--- src/rtl/result_display_pkg.sv ---
// result_display_pkg: shared constants and types for the result display scanner
package result_display_pkg;
  localparam int NUM_DIGITS = 4;
  localparam logic [6:0] SEG_BLANK = 7'h7F;
  localparam logic [15:0][6:0] SEG_TABLE = {
    7'h0E, 7'h06, 7'h21, 7'h46, 7'h03, 7'h08, 7'h10, 7'h00,
    7'h78, 7'h02, 7'h12, 7'h19, 7'h30, 7'h24, 7'h79, 7'h40
  };
  typedef logic [1:0] digit_idx_t;
endpackage

--- src/rtl/result_display_scanner_hex_to_seg7.sv ---
// hex_to_seg7: active-low nibble to seven-segment lookup with blanking
module hex_to_seg7
  import result_display_pkg::*;
(
  input  logic [3:0] nib,
  input  logic       blank,
  output logic [6:0] seg
);
  assign seg = blank ? SEG_BLANK : SEG_TABLE[nib];
endmodule

--- src/rtl/result_display_scanner.sv ---
// result_display_scanner: captures result on each button step and scans it onto a 4-digit display
module result_display_scanner
  import result_display_pkg::*;
#(
  parameter int REFRESH_DIV   = 100000,
  parameter int SYNC_STAGES   = 2,
  parameter int BLANK_LEADING = 1
) (
  input  logic                  clk,
  input  logic                  reset,
  input  logic                  CLK_BUTT,
  input  logic [15:0]           result,
  output logic [6:0]            seg,
  output logic                  dp,
  output logic [NUM_DIGITS-1:0] an
);
  localparam int CW = (REFRESH_DIV > 1) ? $clog2(REFRESH_DIV) : 1;
  logic [CW-1:0]          cnt;
  digit_idx_t             idx;
  logic [15:0]            disp_q;
  logic                   step_par;
  logic [SYNC_STAGES-1:0] sync_q;
  logic                   prev;
  logic                   rise;
  logic                   wrap;
  logic                   blank;
  logic                   off;
  logic [3:0]             nib;
  logic [6:0]             seg_d;
  assign rise  = sync_q[SYNC_STAGES-1] & ~prev;
  assign wrap  = cnt == CW'(REFRESH_DIV - 1);
  assign nib   = disp_q[{idx, 2'b00} +: 4];
  assign blank = (BLANK_LEADING != 0) && (idx != 2'd0) && ((disp_q >> {idx, 2'b00}) == 16'h0);
  assign off   = (cnt == '0) || blank;
  hex_to_seg7 u_dec (
    .nib  (nib),
    .blank(off),
    .seg  (seg_d)
  );
  // synchronise the step button and capture result once per rising edge
  always_ff @(posedge clk) begin
    if (reset) begin
      sync_q   <= '0;
      prev     <= 1'b0;
      disp_q   <= '0;
      step_par <= 1'b0;
    end else begin
      sync_q <= {sync_q[SYNC_STAGES-2:0], CLK_BUTT};
      prev   <= sync_q[SYNC_STAGES-1];
      if (rise) begin
        disp_q   <= result;
        step_par <= ~step_par;
      end
    end
  end
  // slot timer and digit index
  always_ff @(posedge clk) begin
    if (reset) begin
      cnt <= '0;
      idx <= '0;
    end else begin
      cnt <= wrap ? '0 : cnt + 1'b1;
      idx <= wrap ? idx + 2'd1 : idx;
    end
  end
  // registered drive; anodes dark in slot cycle 0 to avoid ghosting
  always_ff @(posedge clk) begin
    if (reset) begin
      an  <= '1;
      seg <= SEG_BLANK;
      dp  <= 1'b1;
    end else begin
      an  <= off ? '1 : ~(4'b0001 << idx);
      seg <= seg_d;
      dp  <= ~(!off && idx == 2'd0 && step_par);
    end
  end
endmodule

--- config.mk ---
export PLATFORM = asap7
export DESIGN_NAME = result_display_scanner
export DESIGN_NICKNAME = d
export VERILOG_FILES = /design/src/rtl/result_display_pkg.sv /design/src/rtl/result_display_scanner_hex_to_seg7.sv /design/src/rtl/result_display_scanner.sv
export SDC_FILE = /design/constraint.sdc
export NUM_CORES = 1
export LEC_CHECK = 0
export BUFFER_PORTS_ARGS = -buffer_cell BUFx4_ASAP7_75t_R
export CAP_MARGIN = 20
export CORE_ASPECT_RATIO = 1.5
export CORE_UTILIZATION = 58
export CORNER = BC
export DETAILED_ROUTE_END_ITERATION = 12
export HOLD_SLACK_MARGIN = 8.0
export PLACE_DENSITY = 0.81
export SLEW_MARGIN = 40
export SYNTH_ARGS = -nofsm -noshare
export SYNTH_HDL_FRONTEND = slang
export SYNTH_SLANG_ARGS = --single-unit
--- constraint.sdc ---
# times in ps, capacitances in fF
create_clock -name clk -period 290 [get_ports clk]
set_input_delay 29 -clock clk [delete_from_list [all_inputs] [get_ports clk]]
set_output_delay 29 -clock clk [all_outputs]
set_load 5 [all_outputs]
--- asap7_excerpts/config.mk ---
# Some lines of asap7/config.mk
# A value set with ?= is a default, which the design's own settings replace.
export DONT_USE_CELLS          = *x1p*_ASAP7* *xp*_ASAP7*
export DONT_USE_CELLS          += SDF* ICG*
export PLACE_DENSITY ?= 0.60
export MIN_ROUTING_LAYER       ?= M2
export MIN_CLK_ROUTING_LAYER   ?= M4
export MAX_ROUTING_LAYER       ?= M7
--- asap7_excerpts/tech.lef ---
# Some lines of asap7/lef/asap7_tech_1x_201209.lef
LAYER M1
  TYPE ROUTING ;
  DIRECTION VERTICAL ;
  PITCH 0.036 ;
  WIDTH 0.018 ;
END M1
LAYER M2
  TYPE ROUTING ;
  DIRECTION HORIZONTAL ;
  WIDTH 0.018 ;
  PITCH 0.045 0.036 ;
END M2
LAYER M3
  TYPE ROUTING ;
  DIRECTION VERTICAL ;
  PITCH 0.036 ;
  WIDTH 0.018 ;
END M3
LAYER M4
  TYPE ROUTING ;
  DIRECTION HORIZONTAL ;
  PITCH 0.048 ;
  WIDTH 0.024 ;
END M4
LAYER M5
  TYPE ROUTING ;
  DIRECTION VERTICAL ;
  PITCH 0.048 ;
  WIDTH 0.024 ;
END M5
LAYER M6
  TYPE ROUTING ;
  DIRECTION HORIZONTAL ;
  PITCH 0.064 ;
  WIDTH 0.032 ;
END M6
LAYER M7
  TYPE ROUTING ;
  DIRECTION VERTICAL ;
  PITCH 0.064 ;
  WIDTH 0.032 ;
  TYPE ROUTING ;
  DIRECTION VERTICAL ;
END M7
# Some lines of asap7/lef/asap7sc7p5t_28_R_1x_220121a.lef
SITE asap7sc7p5t
  CLASS CORE ;
  SIZE 0.054 BY 0.270 ;
END asap7sc7p5t
--- asap7_excerpts/setRC.tcl ---
# Some lines of asap7/setRC.tcl
# kohm/um and fF/um, for estimates until the routed wires are extracted.
set_layer_rc -layer M2 -resistance 4.62311E-02 -capacitance 1.84542E-01
set_layer_rc -layer M3 -resistance 3.63251E-02 -capacitance 1.53955E-01
set_layer_rc -layer M4 -resistance 2.03083E-02 -capacitance 1.89434E-01
set_layer_rc -layer M5 -resistance 1.93005E-02 -capacitance 1.71593E-01
set_layer_rc -layer M6 -resistance 1.18619E-02 -capacitance 1.76146E-01
set_layer_rc -layer M7 -resistance 1.25311E-02 -capacitance 1.47030E-01
set_wire_rc -signal -resistance 3.23151E-02 -capacitance 1.73323E-01
set_wire_rc -clock -resistance 5.13971E-02 -capacitance 1.44549E-01
--- asap7_excerpts/cells.lib ---
/* Excerpt of the cell library that the flow read, with its values unchanged. Cells: for some kinds
   of gate, the type with the most instances after synthesis of run 1. It also covers part of the
   worst setup path after synthesis of run 1. Delay tables are given for some arcs of that path, cut
   to the rows and columns near its slews and loads. Units and nominal conditions, the same in each
   file, are given once. Everything else is left out. */
/* asap7/lib/NLDM/asap7sc7p5t_OA_RVT_FF_nldm_211120.lib.gz */
library (asap7sc7p5t_OA_RVT_FF_nldm_211120) {
  delay_model : table_lookup;
  capacitive_load_unit (1,ff);
  leakage_power_unit : "1pW";
  time_unit : "1ps";
  voltage_unit : "1V";
  input_threshold_pct_fall : 50;
  input_threshold_pct_rise : 50;
  nom_temperature : 0;
  nom_voltage : 0.77;
  output_threshold_pct_fall : 50;
  output_threshold_pct_rise : 50;
  slew_lower_threshold_pct_fall : 10;
  slew_lower_threshold_pct_rise : 10;
  slew_upper_threshold_pct_fall : 90;
  slew_upper_threshold_pct_rise : 90;
  operating_conditions (PVT_0P77V_0C) {
    process : 1;
    temperature : 0;
    voltage : 0.77;
  }
  cell (OA211x2_ASAP7_75t_R) {
    area : 0.11664;
    leakage_power () {
      value : 109.87;
    }
    pin (Y) {
      direction : output;
      function : "(A1 * B * C) + (A2 * B * C)";
      max_capacitance : 92.16;
    }
    pin (A1) {
      direction : input;
      capacitance : 0.541166;
    }
    pin (A2) {
      direction : input;
      capacitance : 0.570419;
    }
    pin (B) {
      direction : input;
      capacitance : 0.437017;
    }
    pin (C) {
      direction : input;
      capacitance : 0.447261;
    }
  }
}
/* asap7/lib/NLDM/asap7sc7p5t_SIMPLE_RVT_FF_nldm_211120.lib.gz */
library (asap7sc7p5t_SIMPLE_RVT_FF_nldm_250407) {
  lu_table_template (delay_template_7x7) {
    variable_1 : input_net_transition;
    variable_2 : total_output_net_capacitance;
  }
  cell (AND2x4_ASAP7_75t_R) {
    area : 0.1458;
    pin (Y) {
      direction : output;
      function : "(A * B)";
      max_capacitance : 184.32;
      timing () {
        related_pin : "B";
        timing_sense : positive_unate;
        timing_type : combinational;
        cell_rise (delay_template_7x7) {
          index_1 ("5, 10, 20");
          index_2 ("2.88, 5.76");
          values ( \
            "14.0492, 16.5452", \
            "15.5063, 17.9984", \
            "18.0845, 20.5913" \
          );
        }
      }
    }
    pin (A) {
      direction : input;
      capacitance : 1.12829;
    }
    pin (B) {
      direction : input;
      capacitance : 1.0873;
    }
  }
  cell (AND3x1_ASAP7_75t_R) {
    area : 0.08748;
    cell_leakage_power : 64.4823;
    leakage_power () {
      value : 64.4823;
    }
    pin (Y) {
      direction : output;
      function : "(A * B * C)";
      max_capacitance : 46.08;
    }
    pin (A) {
      direction : input;
      capacitance : 0.653322;
    }
    pin (B) {
      direction : input;
      capacitance : 0.612447;
    }
    pin (C) {
      direction : input;
      capacitance : 0.645417;
    }
  }
  cell (NAND2x1_ASAP7_75t_R) {
    area : 0.08748;
    cell_leakage_power : 73.0228;
    leakage_power () {
      value : 73.0228;
    }
    pin (Y) {
      direction : output;
      function : "(!A) + (!B)";
      max_capacitance : 46.08;
    }
    pin (A) {
      direction : input;
      capacitance : 1.07898;
    }
    pin (B) {
      direction : input;
      capacitance : 1.08055;
    }
  }
  cell (OR5x2_ASAP7_75t_R) {
    area : 0.13122;
    pin (Y) {
      direction : output;
      function : "(A) + (B) + (C) + (D) + (E)";
      max_capacitance : 92.16;
      timing () {
        related_pin : "D";
        timing_sense : positive_unate;
        timing_type : combinational;
        cell_fall (delay_template_7x7) {
          index_1 ("10, 20, 40");
          index_2 ("2.88, 5.76");
          values ( \
            "42.8022, 48.5231", \
            "44.4456, 50.171", \
            "47.3673, 53.0912" \
          );
        }
      }
    }
    pin (A) {
      direction : input;
      capacitance : 0.567263;
    }
    pin (B) {
      direction : input;
      capacitance : 0.522543;
    }
    pin (C) {
      direction : input;
      capacitance : 0.520554;
    }
    pin (D) {
      direction : input;
      capacitance : 0.52043;
    }
    pin (E) {
      direction : input;
      capacitance : 0.562403;
    }
  }
  cell (XOR2x2_ASAP7_75t_R) {
    area : 0.16038;
    pin (Y) {
      direction : output;
      function : "(A * !B) + (!A * B)";
      max_capacitance : 92.16;
      timing () {
        related_pin : "B";
        timing_sense : non_unate;
        timing_type : combinational;
        cell_rise (delay_template_7x7) {
          index_1 ("10, 20");
          index_2 ("1.44, 2.88");
          values ( \
            "25.3921, 28.0178", \
            "28.3523, 30.9757" \
          );
        }
      }
    }
    pin (A) {
      direction : input;
      capacitance : 0.995826;
    }
    pin (B) {
      direction : input;
      capacitance : 1.08174;
    }
  }
}
/* asap7/lib/NLDM/asap7sc7p5t_SEQ_RVT_FF_nldm_220123.lib */
library (asap7sc7p5t_SEQ_RVT_FF_nldm_220123) {
  lu_table_template (delay_template_7x7) {
    variable_1 : input_net_transition;
    variable_2 : total_output_net_capacitance;
  }
  cell (DFFHQNx1_ASAP7_75t_R) {
    area : 0.2916;
    leakage_power () {
      value : 150.698;
    }
    pin (QN) {
      direction : output;
      function : "IQN";
      max_capacitance : 46.08;
      timing () {
        related_pin : "CLK";
        timing_sense : non_unate;
        timing_type : rising_edge;
        cell_fall (delay_template_7x7) {
          index_1 ("5, 10, 20");
          index_2 ("2.88, 5.76");
          values ( \
            "41.5655, 50.4255", \
            "43.095, 51.954", \
            "45.8049, 54.6668" \
          );
        }
      }
    }
    pin (CLK) {
      direction : input;
      capacitance : 0.52201;
    }
    pin (D) {
      direction : input;
      capacitance : 0.62135;
    }
    ff (IQN,IQNN) {
      clocked_on : "CLK";
      next_state : "!D";
    }
  }
}
---- After elaboration in Yosys (flattened, before gate mapping) ----
Memories as Yosys holds them, arrays and structs flattened. A register that Yosys moved wholly into a read port is not among the register bits.
Index checks and enable logic that the tools add are counted.
operators by class
  $add $sub $neg .......................... 2
  equal/unequal tests ..................... 1
  shift-type cells ........................ 3
  bitwise logic cells ..................... 5
  reduce and logical (&&, ||, !) cells .... 11
operators by type and width
  operator                 number
  $add A17 B1 Y17 const B  1
  $eq A17 B17 Y1 const B   1
  $logic_not A17 Y1        1
  $logic_not A16 Y1        1
  $shiftx A16 B5 Y4        1
  $shr A16 B4 Y16          1
  $not A4 Y4               1
  $reduce_or A2 Y1         2
  $shl A1 B2 Y4 const A    1
  $logic_and A1 B1 Y1      3
  $not A1 Y1               3
  $add A2 B1 Y2 const B    1
  $logic_not A2 Y1         1
  $reduce_bool A2 Y1       1
  $and A1 B1 Y1            1
  $logic_not A1 Y1         1
  $logic_or A1 B1 Y1       1
storage, ports and cells
  register bits ........................... 44
  ROM bits ................................ 112
  input bits .............................. 19
  output and inout bits ................... 12
  memories ................................ 1
memories
  memory            words  bits a word  read ports  clocked after Yosys merged registers in  wr ports  line                                     text
  (name not given)  16     7            1           1                                        0         result_display_scanner_hex_to_seg7.sv:9  assign seg = blank ? SEG_BLANK : SEG_TABLE[nib];

---- Depth between registers and ports, before layout ----
Gate-level depths: netlist of run 1.
  depth in word-level cells ............... 8
  mapped depth ............................ 6

---- Modules after synthesis ----
A second synthesis of run 1 with hierarchy kept.
second synthesis, totals
  cells, all modules ...................... 272
  area total of the unflattened synthesis .. 35.575 sq um
by module, submodules not included
  module                  instances  cells an instance  area each (sq um)
  result_display_scanner  1          235                31.697
  hex_to_seg7             1          37                 3.878

---- Worst setup path after synthesis of run 1 ----
OpenSTA, ideal clock, no wires.
  path kind ............................... register to register
  from .................................... register cnt[0]
  to ...................................... register cnt[16]
  library setup time ...................... 14.9 ps
  arrival time ............................ 216.8 ps
  slack ................................... 58.3 ps
  cell stages (with the launch flop) ...... 6
  path buffers ............................ 0
  period minus slack after synthesis ...... 231.7 ps
  cell sequence ........................... DFFHQNx1 -> OR5x2 -> OR5x2 -> OR5x1 -> XOR2x2 -> AND2x4
on the way
  cells in the longest elaborated chain, start to end .. 2
  elaborated cells between the ends (all ways) .. 3
  those cells by class .................... add/sub: 1; eq/ne: 1; reduce/logical: 1
RTL lines
  element                                                                  line                          text
  start, declared                                                          result_display_scanner.sv:18  logic [CW-1:0] cnt;
  start signal, assigned                                                   result_display_scanner.sv:62  cnt <= wrap ? '0 : cnt + 1'b1;
  parallel branches: the longest is 2 deep, another holds $add A17 B1 Y17  n/a
Parallel ways; which one is timed is not known.
A chain may end at the register's enable or synchronous reset.

---- Final worst setup path of run 1 ----
Ends and elaborated chain as after synthesis.

---- Cells and area after synthesis of run 1, for the excerpt's cell types ----
instances and area
  library cell      number  area (sq um)
  DFFHQNx1          51      14.872
  NAND2x1           32      2.799
  OA211x2           22      2.566
  AND3x1            20      1.750
  XOR2x2            4       0.642
  OR5x2             2       0.262
  AND2x4            1       0.146
  other types (25)  123     12.451
  total             255     35.488

---- Slew, load and delay along the worst setup path after synthesis of run 1 ----
OpenSTA, ideal clock, no wires.
launch
  path kind ............................... register to register
  clock arrival at the launching flip-flop .. 0.0 ps
arc by arc
  library cell  pins       edge in and out  input transition (ps)  load capacitance (fF)  cell delay (ps)  output arrival (ps)
  DFFHQNx1      CLK to QN  rise to fall     0.0                    4.65                   45.5             45.5
  OR5x2         A to Y     fall to fall     33.0                   4.71                   46.3             91.8
  OR5x2         D to Y     fall to fall     22.9                   4.03                   47.2             139.0
  OR5x1         E to Y     fall to fall     21.1                   1.71                   38.1             177.0
  XOR2x2        B to Y     fall to rise     16.8                   1.09                   26.8             203.8
  AND2x4        B to Y     rise to rise     8.0                    0.62                   13.0             216.8
at the end point
  arrival time ............................ 216.8 ps
  data required time ...................... 275.1 ps
  slack ................................... 58.3 ps

==> reports/metrics.cfg, run 1 <==
[status]
status = finished clean

[logic_synthesis]
avgSynthCellArea_um2 = 0.139
netlist-cell-type-count = 32
ys_warn_count = 1
synth_comb_area_leader = simple AND/OR/NAND/NOR gates
syn_nets = 274
yosys-top-cells-area = DFFHQNx1 42%, NAND2x1 7.9%, OA211x2 7.2%
synth_top_cell_by_area = DFFHQNx1
ys_ff_latch = 51
synth_top_area_frac = 0.419
synth_fa_ha_area_frac = 0
yosysMostFrequentCell = DFFHQNx1
ys.flop_type = DFFHQNx1
synth-simple-area-share = 0.304
syn_inst = 255
synthTopCellsByCount = 51 x DFFHQNx1, 32 x NAND2x1, 22 x OA211x2
async_flop_share = 0
synth_area_um2 = 35.5
synth_compound_area_frac = 0.207
ys_seq_area_frac = 0.419
synth-xor-area-share = 0.0271

[setup_path]
cp_slowest_stage_delay_ps = 55
cp_max_fo = 7
path_buf_inv = 0
cp.depth = 5
critPathKind = reg -> reg
crit_family = simple AND/OR/NAND/NOR gates
regToRegSetupSlack_ps = 50
slowest_stage = DFFHQNx1
timing.rr.end = cnt[16]$_SDFF_PP0_
rr_startpoint = cnt[0]$_SDFF_PP0_
ff2ff_path_depth = 5
worstPathCellList = OR5x2 -> OR5x2 -> OR5x1 -> XOR2x2 -> AND2x4
end_kind = flop
cp.arrival_ps = 274
path_common_cell = OR5x2
crit_path_start_kind = flop
cp.required_ps = 324

[timing]
slew_violations = 0
fmax_mhz = 4160
worstMarginPinSlew_ps = 103
skew_ps = 3.45
tns_ps = 0
min_period_ps = 240
setup_viol = 0
rsz0062_at_grt = no
min_period_over_period = 0.829
slew_headroom = 0.677
hold_viol_final = 0

[route]
antenna_left = 0
drcViolationCount = 0
drt-vias-per-instance = 6.35
detail_route.first_pass.iterations = 2
wl_per_cell_um = 1.51
wl_um = 564
drtIter0Drc = 23
vias = 2369

[clock_network]
clock-root-buffer = BUFx2
cts_max_path_buffers = 2
clk_latency_ps = 42
clk_pin_slew_ps = 33
cts.sinks = 51
cts_tree = done
cts_resized = 0
cts-hold-fix-buffers = 2
cts_setup_buffers = 0
cts_buffers = 5
cts-htree-levels = 2

[grt]
grt.overflow.total = 0
grt_pass1_vias = 2316
grt_max_degree = 30
grt_pass1_wl_um = 965
grt_usage = 0.0753

[cells_and_area]
utilization = 0.710
multi_input_area_um2 = 19.1
fin_nets = 321
areaGrowthSynthToFinish_pct = 19.5
antenna_cells = 0
fill_cells = 321
drive_gt1_frac = 0.436
regArea_um2 = 14.9

[placement]
place.gp.congestion = 0.516
post-dp-hpwl_um = 432
port_buffers = 30

[floorplan]
start_util = 0.594
die-area_um2 = 97.1
core-area_um2 = 59.7
io_pins = 31
die_h_um = 11.6
rows = 35
die_w_um = 8.39

[worst_hold_path]
hold-path-cell-count = 2
hp-start = result[6]
holdPathEnd = disp_q[6]$_SDFFE_PP0P_
hp-class = in -> reg

[job]
maxCapViolCount = 0

[pwr]
power_density_mw_per_mm2 = 12700
ir_drop_v = 0.00413
leakage_nw = 27.8

[final cells by class]
type | count | area share
Clock buffer | 8 | 0.0244
Timing Repair Buffer | 49 | 0.106
Multi-Input combinational cell | 175 | 0.450
Sequential cell | 51 | 0.351
Tap cell | 70 | 0.0481
Inverter | 20 | 0.0206
[state kept, by name, indices dropped and copies added, names as in the netlist]
signal,cells
an,4
cnt,17
disp_q,16
dp,1
idx,2
prev,1
seg,7
step_par,1
sync_q,2
[kinds of logic (layout without fill, tap and decap cells)]
kind of cell    after synthesis  in the layout
simple gates                116            116
compound gates               53             53
buf+inv                      29             77
flops                        51             51
xor+xnor                      6              6
[per-layer routing]
| metal | track usage | wire [um] | vias up |
|---|---|---|---|
| M4 | 0.0228 | 28 | 22 |
| M2 | 0.136 | 192 | 1270 |
| M6 | 0 | 0 | 0 |
| M7 | 0 | 0 | - |
| M5 | 0.0255 | 22 | 0 |
| M3 | 0.178 | 320 | 74 |
| M1 | - | - | 1003 |
[worst max path at each step]
stage                         end  slack, ps                start
6_report       cnt[16]$_SDFF_PP0_         50    cnt[0]$_SDFF_PP0_
4_1_cts        cnt[16]$_SDFF_PP0_         50    cnt[0]$_SDFF_PP0_
3_3_place_gp   cnt[16]$_SDFF_PP0_         53    cnt[0]$_SDFF_PP0_
3_5_place_dp   cnt[16]$_SDFF_PP0_         50    cnt[0]$_SDFF_PP0_
2_1_floorplan  cnt[16]$_SDFF_PP0_         58    cnt[0]$_SDFF_PP0_
5_1_grt         seg[4]$_SDFF_PP1_         44  idx[0]$_SDFFE_PP0P_
[cell usage in the layout (no fill, tap or decap), drive strengths merged, types with 2 or more instances in the layout]
cell / count
DFFHQN: 51
AND2: 20
AO21: 5
AO211: 7
OR5: 4
OA21: 4
AOI211: 5
XNOR2: 2
INV: 20
NOR2: 5
AND4: 11
XOR2: 4
AO221: 2
BUF: 57
OA211: 22
AND3: 20
OR3: 10
OR2: 9
OAI21: 2
AO32: 2
OR4: 5
NAND2: 32
[worst reg2reg max path, stage by stage (launching register included)]
cell and delay [ps]:
DFFHQNx1 55, OR5x2 49, OR5x2 50, OR5x1 39, XOR2x2 27, AND2x4 13
[stage by stage]
step	hold WS (ps)	power [mW]	instances	setup slack [ps]	cell area, um2
after floorplan	24.2	0.351	255	58.3	35.5
after global placement	33.1	0.371	349	53.3	40.2
after detailed placement	33.7	0.372	349	50.4	40.2
after CTS	8.35	0.535	359	50.3	41.4
after global routing	8.07	0.550	373	43.8	42.4
final	10.7	0.537	373	49.6	42.4
[report_power, final]
part / switching, mW / internal, mW / total (mW)
Sequential: 0.00846 / 0.278 / 0.287
Combinational: 0.0350 / 0.0444 / 0.0794
Clock: 0.0850 / 0.0861 / 0.171
Note: power is estimated with default switching activity, not from simulation.
==> run 2: changes to the inputs <==
--- a/config.mk
+++ b/config.mk
@@ -8,11 +8,11 @@
 export BUFFER_PORTS_ARGS = -buffer_cell BUFx4_ASAP7_75t_R
 export CAP_MARGIN = 20
 export CORE_ASPECT_RATIO = 1.5
-export CORE_UTILIZATION = 58
+export CORE_UTILIZATION = 53
 export CORNER = BC
 export DETAILED_ROUTE_END_ITERATION = 12
 export HOLD_SLACK_MARGIN = 8.0
-export PLACE_DENSITY = 0.81
+export PLACE_DENSITY = 0.78
 export SLEW_MARGIN = 40
 export SYNTH_ARGS = -nofsm -noshare
 export SYNTH_HDL_FRONTEND = slang
==> constraint.sdc (replaced) <==
# times in ps, capacitances in fF
create_clock -name clk -period 195 [get_ports clk]
set_input_delay 19.5 -clock clk [delete_from_list [all_inputs] [get_ports clk]]
set_output_delay 19.5 -clock clk [all_outputs]
set_load 5 [all_outputs]
==> run 2 against run 1 <==
Compared with the run above: the run now ends with setup timing unresolved; via count grew 8.2%; routed wire length grew 6.4%; sequential share of layout area shrank 3.3 points; total power is 40% higher; worst hold slack gained 0.16 ps; critical path depth did not move; first-iteration DRC count rose to 3.0 times the previous value; setup slack worse by 59 ps; largest cell class unchanged.
==> reports/metrics.cfg, run 2 (synthesis gave the netlist of run 1 again) <==
[placement]
port_buffers = 30  ; unchanged
place_area_um2 = 43.6  ; +8.3%
place.gp.congestion = 0.494  ; -4.3%
placed_cells = 384  ; +10%
post-dp-hpwl_um = 437  ; +1.2%

[pwr]
ir_drop_v = 0.00499  ; +21%
power_mw = 0.752  ; +40%
power_density_mw_per_mm2 = 16100  ; +27%
leakage_nw = 34.7  ; +25%

[timing]
fmax_mhz = 4900  ; +18%
fin_hold_ws_ps = 10.9  ; +0.155 ps
skew_ps = 4.41  ; +0.962 ps
slew_headroom = 0.712  ; +0.0345
hold_viol_final = 0  ; unchanged
min_period_ps = 204  ; -36.5 ps
setup_viol = 9  ; +9
min_period_over_period = 1.05  ; +0.217
setup_ws_ps = -8.92  ; -58.5 ps
rsz0062_at_grt = yes
slew_violations = 0  ; unchanged
worstMarginPinSlew_ps = 92.3  ; -11.0 ps

[grt]
grt_pass1_vias = 2529  ; +9.2%
grt_pass1_wl_um = 1040  ; +7.5%
grt_max_degree = 28  ; -6.7%
grt.overflow.total = 0  ; unchanged
grt_usage = 0.0737  ; -0.00162

[clock_network]
cts.sinks = 51  ; unchanged
clock-root-buffer = BUFx2
cts_tree = done
cts_buffers = 5  ; unchanged
cts-htree-levels = 2  ; unchanged
clk_pin_slew_ps = 35  ; +2 ps
cts_max_path_buffers = 2  ; unchanged
clk_latency_ps = 43  ; about the same

[setup_path]
cp.arrival_ps = 238  ; -36 ps
cp.required_ps = 229  ; -95 ps
end_kind = flop
cp_max_fo = 3  ; -4
regToRegSetupSlack_ps = -9  ; -59 ps
critPathKind = reg -> reg
crit_path_start_kind = flop

[route]
antenna_left = 0  ; unchanged
wl_per_cell_um = 1.44  ; -4.8%
drt-vias-per-instance = 6.15  ; -3.2%
vias = 2564  ; +8.2%
drtIter0Drc = 70  ; +200%
detail_route.first_pass.iterations = 2  ; unchanged
drcViolationCount = 0  ; unchanged
wl_um = 600  ; +6.4%

[cells_and_area]
largest_reg_flops = 17  ; unchanged
fin_nets = 363  ; +13%
antenna_cells = 0  ; unchanged
regMostFlops = cnt
mostFrequentLayoutCell = DFFHQNx1
layout_common_cells = 49 x DFFHQNx1, 32 x BUFx3, 30 x NAND2x1, 30 x BUFx4, 26 x BUFx2
drive_gt1_frac = 0.530  ; +0.0948
utilization = 0.725  ; +0.0152
fill_cells = 331  ; +3.1%
final_area_um2 = 46.8  ; +10%
areaGrowthSynthToFinish_pct = 32.0
fin_cells = 417  ; +12%
reg_top3 = cnt: 17 flops, disp_q: 16 flops, seg: 7 flops

[floorplan]
io_pins = 31  ; unchanged
die_h_um = 12.0  ; +3.8%
core-area_um2 = 64.6  ; +8.1%
die-area_um2 = 104  ; +7.5%
start_util = 0.550  ; -0.0447
die_w_um = 8.68  ; +3.5%
rows = 36  ; +2.9%

[worst_hold_path]
hp-class = in -> reg

[job]
maxCapViolCount = 0  ; unchanged

[status]
status = finished, violations left
violations = setup timing

==> run 2: cell count changes in the layout (fill, tap and decap cells not counted), sizes merged <==
cell  delta
INV      +1
BUF     +40
AO31     +1
==> run 2: timing repair <==
item                       in CTS  in global routing
setup endpoints to repair      13                 14
cloned                          2                  0
setup buffers                   3                  0
hold endpoints to repair       19                  0
pin swaps                       5                 11
hold buffers                   20                  0
gates resized for setup        13                  2
==> run 2: through the flow <==
step	TNS, ps	worst slack [ps]
finish	-38.4	-8.92
detailed placement	-53.2	-15.7
global placement	-33.2	-12.7
CTS	-34.2	-8.13
global route	-81.3	-13.9
floorplan	-99.1	-35.5
==> run 2: report_power, final <==
| group | switching [mW] | total (mW) | internal (mW) |
|---|---|---|---|
| clock | 0.128 | 0.186 | 0.0588 |
| sequential | 0.0107 | 0.425 | 0.414 |
| combinational | 0.0588 | 0.141 | 0.0824 |
==> run 2: path summary, 6_finish.rpt <==
path	from	end	cells past startpoint
worst min register to register	sync_q[0]$_SDFF_PP0_	sync_q[1]$_SDFF_PP0_	1
worst min-delay path	result[14]	disp_q[14]$_SDFFE_PP0P_	3
worst max-delay path	cnt[3]$_SDFF_PP0_	cnt[16]$_SDFF_PP0_	5
worst max register to register	cnt[3]$_SDFF_PP0_	cnt[16]$_SDFF_PP0_	5
==> run 2: layer usage <==
layer / vias up / wire length [um] / global-route usage
M7: - / 0 / 0
M6: 0 / 0 / 0
M5: 0 / 13 / 0.0210
M4: 16 / 44 / 0.0238
M3: 85 / 335 / 0.168
M2: 1373 / 206 / 0.142
M1: 1090 / - / -
==> run 2: layout make-up <==
cell class | count | area (um2) | share of cell area
multi-input combinational | 176 | 19.8 | 0.422
sequential | 51 | 14.9 | 0.318
timing repair buffer | 90 | 8.49 | 0.181
tap | 72 | 2.10 | 0.0448
inverter | 20 | 0.933 | 0.0199
clock buffer | 7 | 0.554 | 0.0118
clock inverter | 1 | 0.102 | 0.00218
==> run 2: critical path, cell delays in order, from the launching register on <==
cell,delay (ps)
DFFHQNx1,43
OR5x2,41
OR5x2,41
OR5x1,32
XOR2x2,26
AND2x4,13
==> run 3: changes to the inputs <==
--- a/config.mk
+++ b/config.mk
@@ -7,7 +7,6 @@
 export LEC_CHECK = 0
 export BUFFER_PORTS_ARGS = -buffer_cell BUFx4_ASAP7_75t_R
 export CAP_MARGIN = 20
-export CORE_ASPECT_RATIO = 1.5
 export CORE_UTILIZATION = 53
 export CORNER = BC
 export DETAILED_ROUTE_END_ITERATION = 12
==> run 3 against run 2 <==
Compared with the run above: the run still ends with setup timing unresolved; sequential cell count is the same; critical endpoint unchanged; die area shrank 0.66%; sequential power barely moved; via count increased by 3.3%; highest routed layer unchanged; clock skew shrank 0.072 ps; clock power increased by 14%; critical path type unchanged; largest cell class unchanged.
==> reports/metrics.cfg, run 3 (synthesis gave the netlist of run 1 again) <==
[status]
violations = setup timing
status = finished, violations left

[route]
drcViolationCount = 0  ; unchanged
detail_route.first_pass.iterations = 4  ; +2
drt-vias-per-instance = 6.52  ; +6.1%
drtIter0Drc = 71  ; +1.4%
vias = 2649  ; +3.3%
antenna_left = 0  ; unchanged
wl_per_cell_um = 1.56  ; +8.7%
wl_um = 635  ; +5.8%

[floorplan]
io_pins = 31  ; unchanged
die-area_um2 = 104  ; -0.66%
start_util = 0.537  ; -0.0124
core-area_um2 = 66.0  ; +2.3%
rows = 30  ; -17%
die_h_um = 10.2  ; -15%
die_w_um = 10.2  ; +17%

[clock_network]
cts_max_path_buffers = 2  ; unchanged
clk_pin_slew_ps = 36  ; about the same
cts_tree = done
clock-root-buffer = BUFx2
cts-htree-levels = 2  ; unchanged
cts_buffers = 5  ; unchanged
clk_latency_ps = 43  ; about the same
cts.sinks = 51  ; unchanged

[timing]
fin_hold_ws_ps = 10.2  ; -0.699 ps
setup_viol = 10  ; +1
hold_viol_final = 0  ; unchanged
skew_ps = 4.34  ; -0.0724 ps
slew_violations = 0  ; unchanged
slew_headroom = 0.722  ; +0.0107
setup_ws_ps = -9.98  ; -1.06 ps
min_period_ps = 205  ; +1.06 ps
worstMarginPinSlew_ps = 88.8  ; -3.41 ps
fmax_mhz = 4880  ; -0.52%
rsz0062_at_grt = yes
min_period_over_period = 1.05  ; +0.00542

[worst_hold_path]
hold-path-cell-count = 3  ; unchanged
hp-start = result[15]
hp-class = in -> reg
holdPathEnd = disp_q[15]$_SDFFE_PP0P_

[grt]
grt.overflow.total = 0  ; unchanged
grt_usage = 0.0770  ; +0.00328
grt_pass1_wl_um = 1030  ; -1.1%
grt_pass1_vias = 2432  ; -3.8%
grt_max_degree = 32  ; +14%

[cells_and_area]
fin_nets = 364  ; +0.28%
reg_top3 = cnt: 17 flops, disp_q: 16 flops, seg: 7 flops
regMostFlops = cnt
antenna_cells = 0  ; unchanged
areaGrowthSynthToFinish_pct = 31.2
largest_reg_flops = 17  ; unchanged
mostFrequentLayoutCell = DFFHQNx1
final_area_um2 = 46.6  ; -0.56%
drive_gt1_frac = 0.529  ; -0.00153
utilization = 0.705  ; -0.0203
layout_common_cells = 49 x DFFHQNx1, 34 x BUFx3, 31 x NAND2x1, 30 x BUFx4, 25 x BUFx2

[pwr]
combPwrFrac = 0.178  ; -0.010
switching_share = 0.262  ; -0.000270
p_seq_frac = 0.548  ; -0.017
leakage_nw = 34.7  ; about the same
pwr-share-clk = 0.273  ; +0.025
switchingPower_mw = 0.203  ; +2.9%
internal-power_mw = 0.572  ; +3.0%
ir_drop_v = 0.00408  ; -18%
power_mw = 0.775  ; +3.0%
power_density_mw_per_mm2 = 16600  ; +3.6%

[placement]
port_buffers = 30  ; unchanged
place.gp.congestion = 0.561  ; +14%
place_area_um2 = 42.4  ; -2.7%
post-dp-hpwl_um = 429  ; -1.9%

[job]
maxCapViolCount = 0  ; unchanged

[setup_path]
rr_startpoint = cnt[4]$_SDFF_PP0_
timing.rr.end = cnt[16]$_SDFF_PP0_
ff2ff_path_depth = 5  ; unchanged
crit_path_start_kind = flop
cp.required_ps = 230  ; about the same
end_kind = flop
regToRegSetupSlack_ps = -10  ; about the same
critPathKind = reg -> reg
cp.arrival_ps = 240  ; +2 ps
cp_max_fo = 3  ; unchanged

==> run 3: worst max path at each step <==
| stage | depth (start not counted) | end | start |
|---|---|---|---|
| global route | 5 | cnt[16]$_SDFF_PP0_ | cnt[3]$_SDFF_PP0_ |
| global placement | 5 | cnt[16]$_SDFF_PP0_ | cnt[4]$_SDFF_PP0_ |
| CTS | 5 | cnt[16]$_SDFF_PP0_ | cnt[4]$_SDFF_PP0_ |
| floorplan | 5 | cnt[16]$_SDFF_PP0_ | cnt[0]$_SDFF_PP0_ |
| detailed placement | 5 | cnt[16]$_SDFF_PP0_ | cnt[3]$_SDFF_PP0_ |
| finish | 5 | cnt[16]$_SDFF_PP0_ | cnt[4]$_SDFF_PP0_ |
==> run 3: power groups by stage <==
stage	logic [mW]	clock network (mW)	registers, mW
finish	0.138	0.212	0.425
global route	0.143	0.222	0.426
detailed placement	0.121	0	0.439
global placement	0.120	0	0.439
CTS	0.135	0.213	0.425
floorplan	0.0816	0	0.440
==> run 3: through the flow <==
step / worst slack [ps] / std cells / setup TNS (ps)
2_1_floorplan: -35.5 / 255 / -99.1
3_3_place_gp: -13.3 / 363 / -22.6
3_5_place_dp: -15.3 / 363 / -35.6
4_1_cts: -9.06 / 399 / -33.0
5_1_grt: -14.2 / 406 / -88.8
6_report: -9.98 / 406 / -47.7
==> run 3: critical path, stage by stage, from the launching register on <==
cell      delay (ps)
DFFHQNx1          43
OR5x2             41
OR5x2             41
OR5x1             32
XOR2x2            27
AND2x4            13
==> run 3: repair_timing <==
action | 4_1_cts | 5_1_grt
setup endpoints to repair | 7 | 12
resized for setup | 9 | 5
gates cloned | 2 | 0
hold buffers | 20 | 0
pin swaps | 3 | 7
hold endpoints to repair | 19 | 0
setup buffers | 6 | 7
==> run 3: cell type report <==
cell class / instances / area [um2]
multi-input cells: 176 / 19.7
fillers: 344 / 19.5
flip-flops and latches: 51 / 14.9
repair buffers: 91 / 8.51
well taps: 60 / 1.75
inverters: 20 / 0.933
clock buffers: 6 / 0.598
clock inverters: 2 / 0.175
==> run 3: metal layers <==
metal | vias to the layer above | track usage | wire length, um
M1 | 1092 | - | -
M2 | 1398 | 0.169 | 245
M3 | 141 | 0.158 | 320
M4 | 18 | 0.0242 | 53
M5 | 0 | 0.0227 | 16
M6 | 0 | 0 | 0
M7 | - | 0 | 0
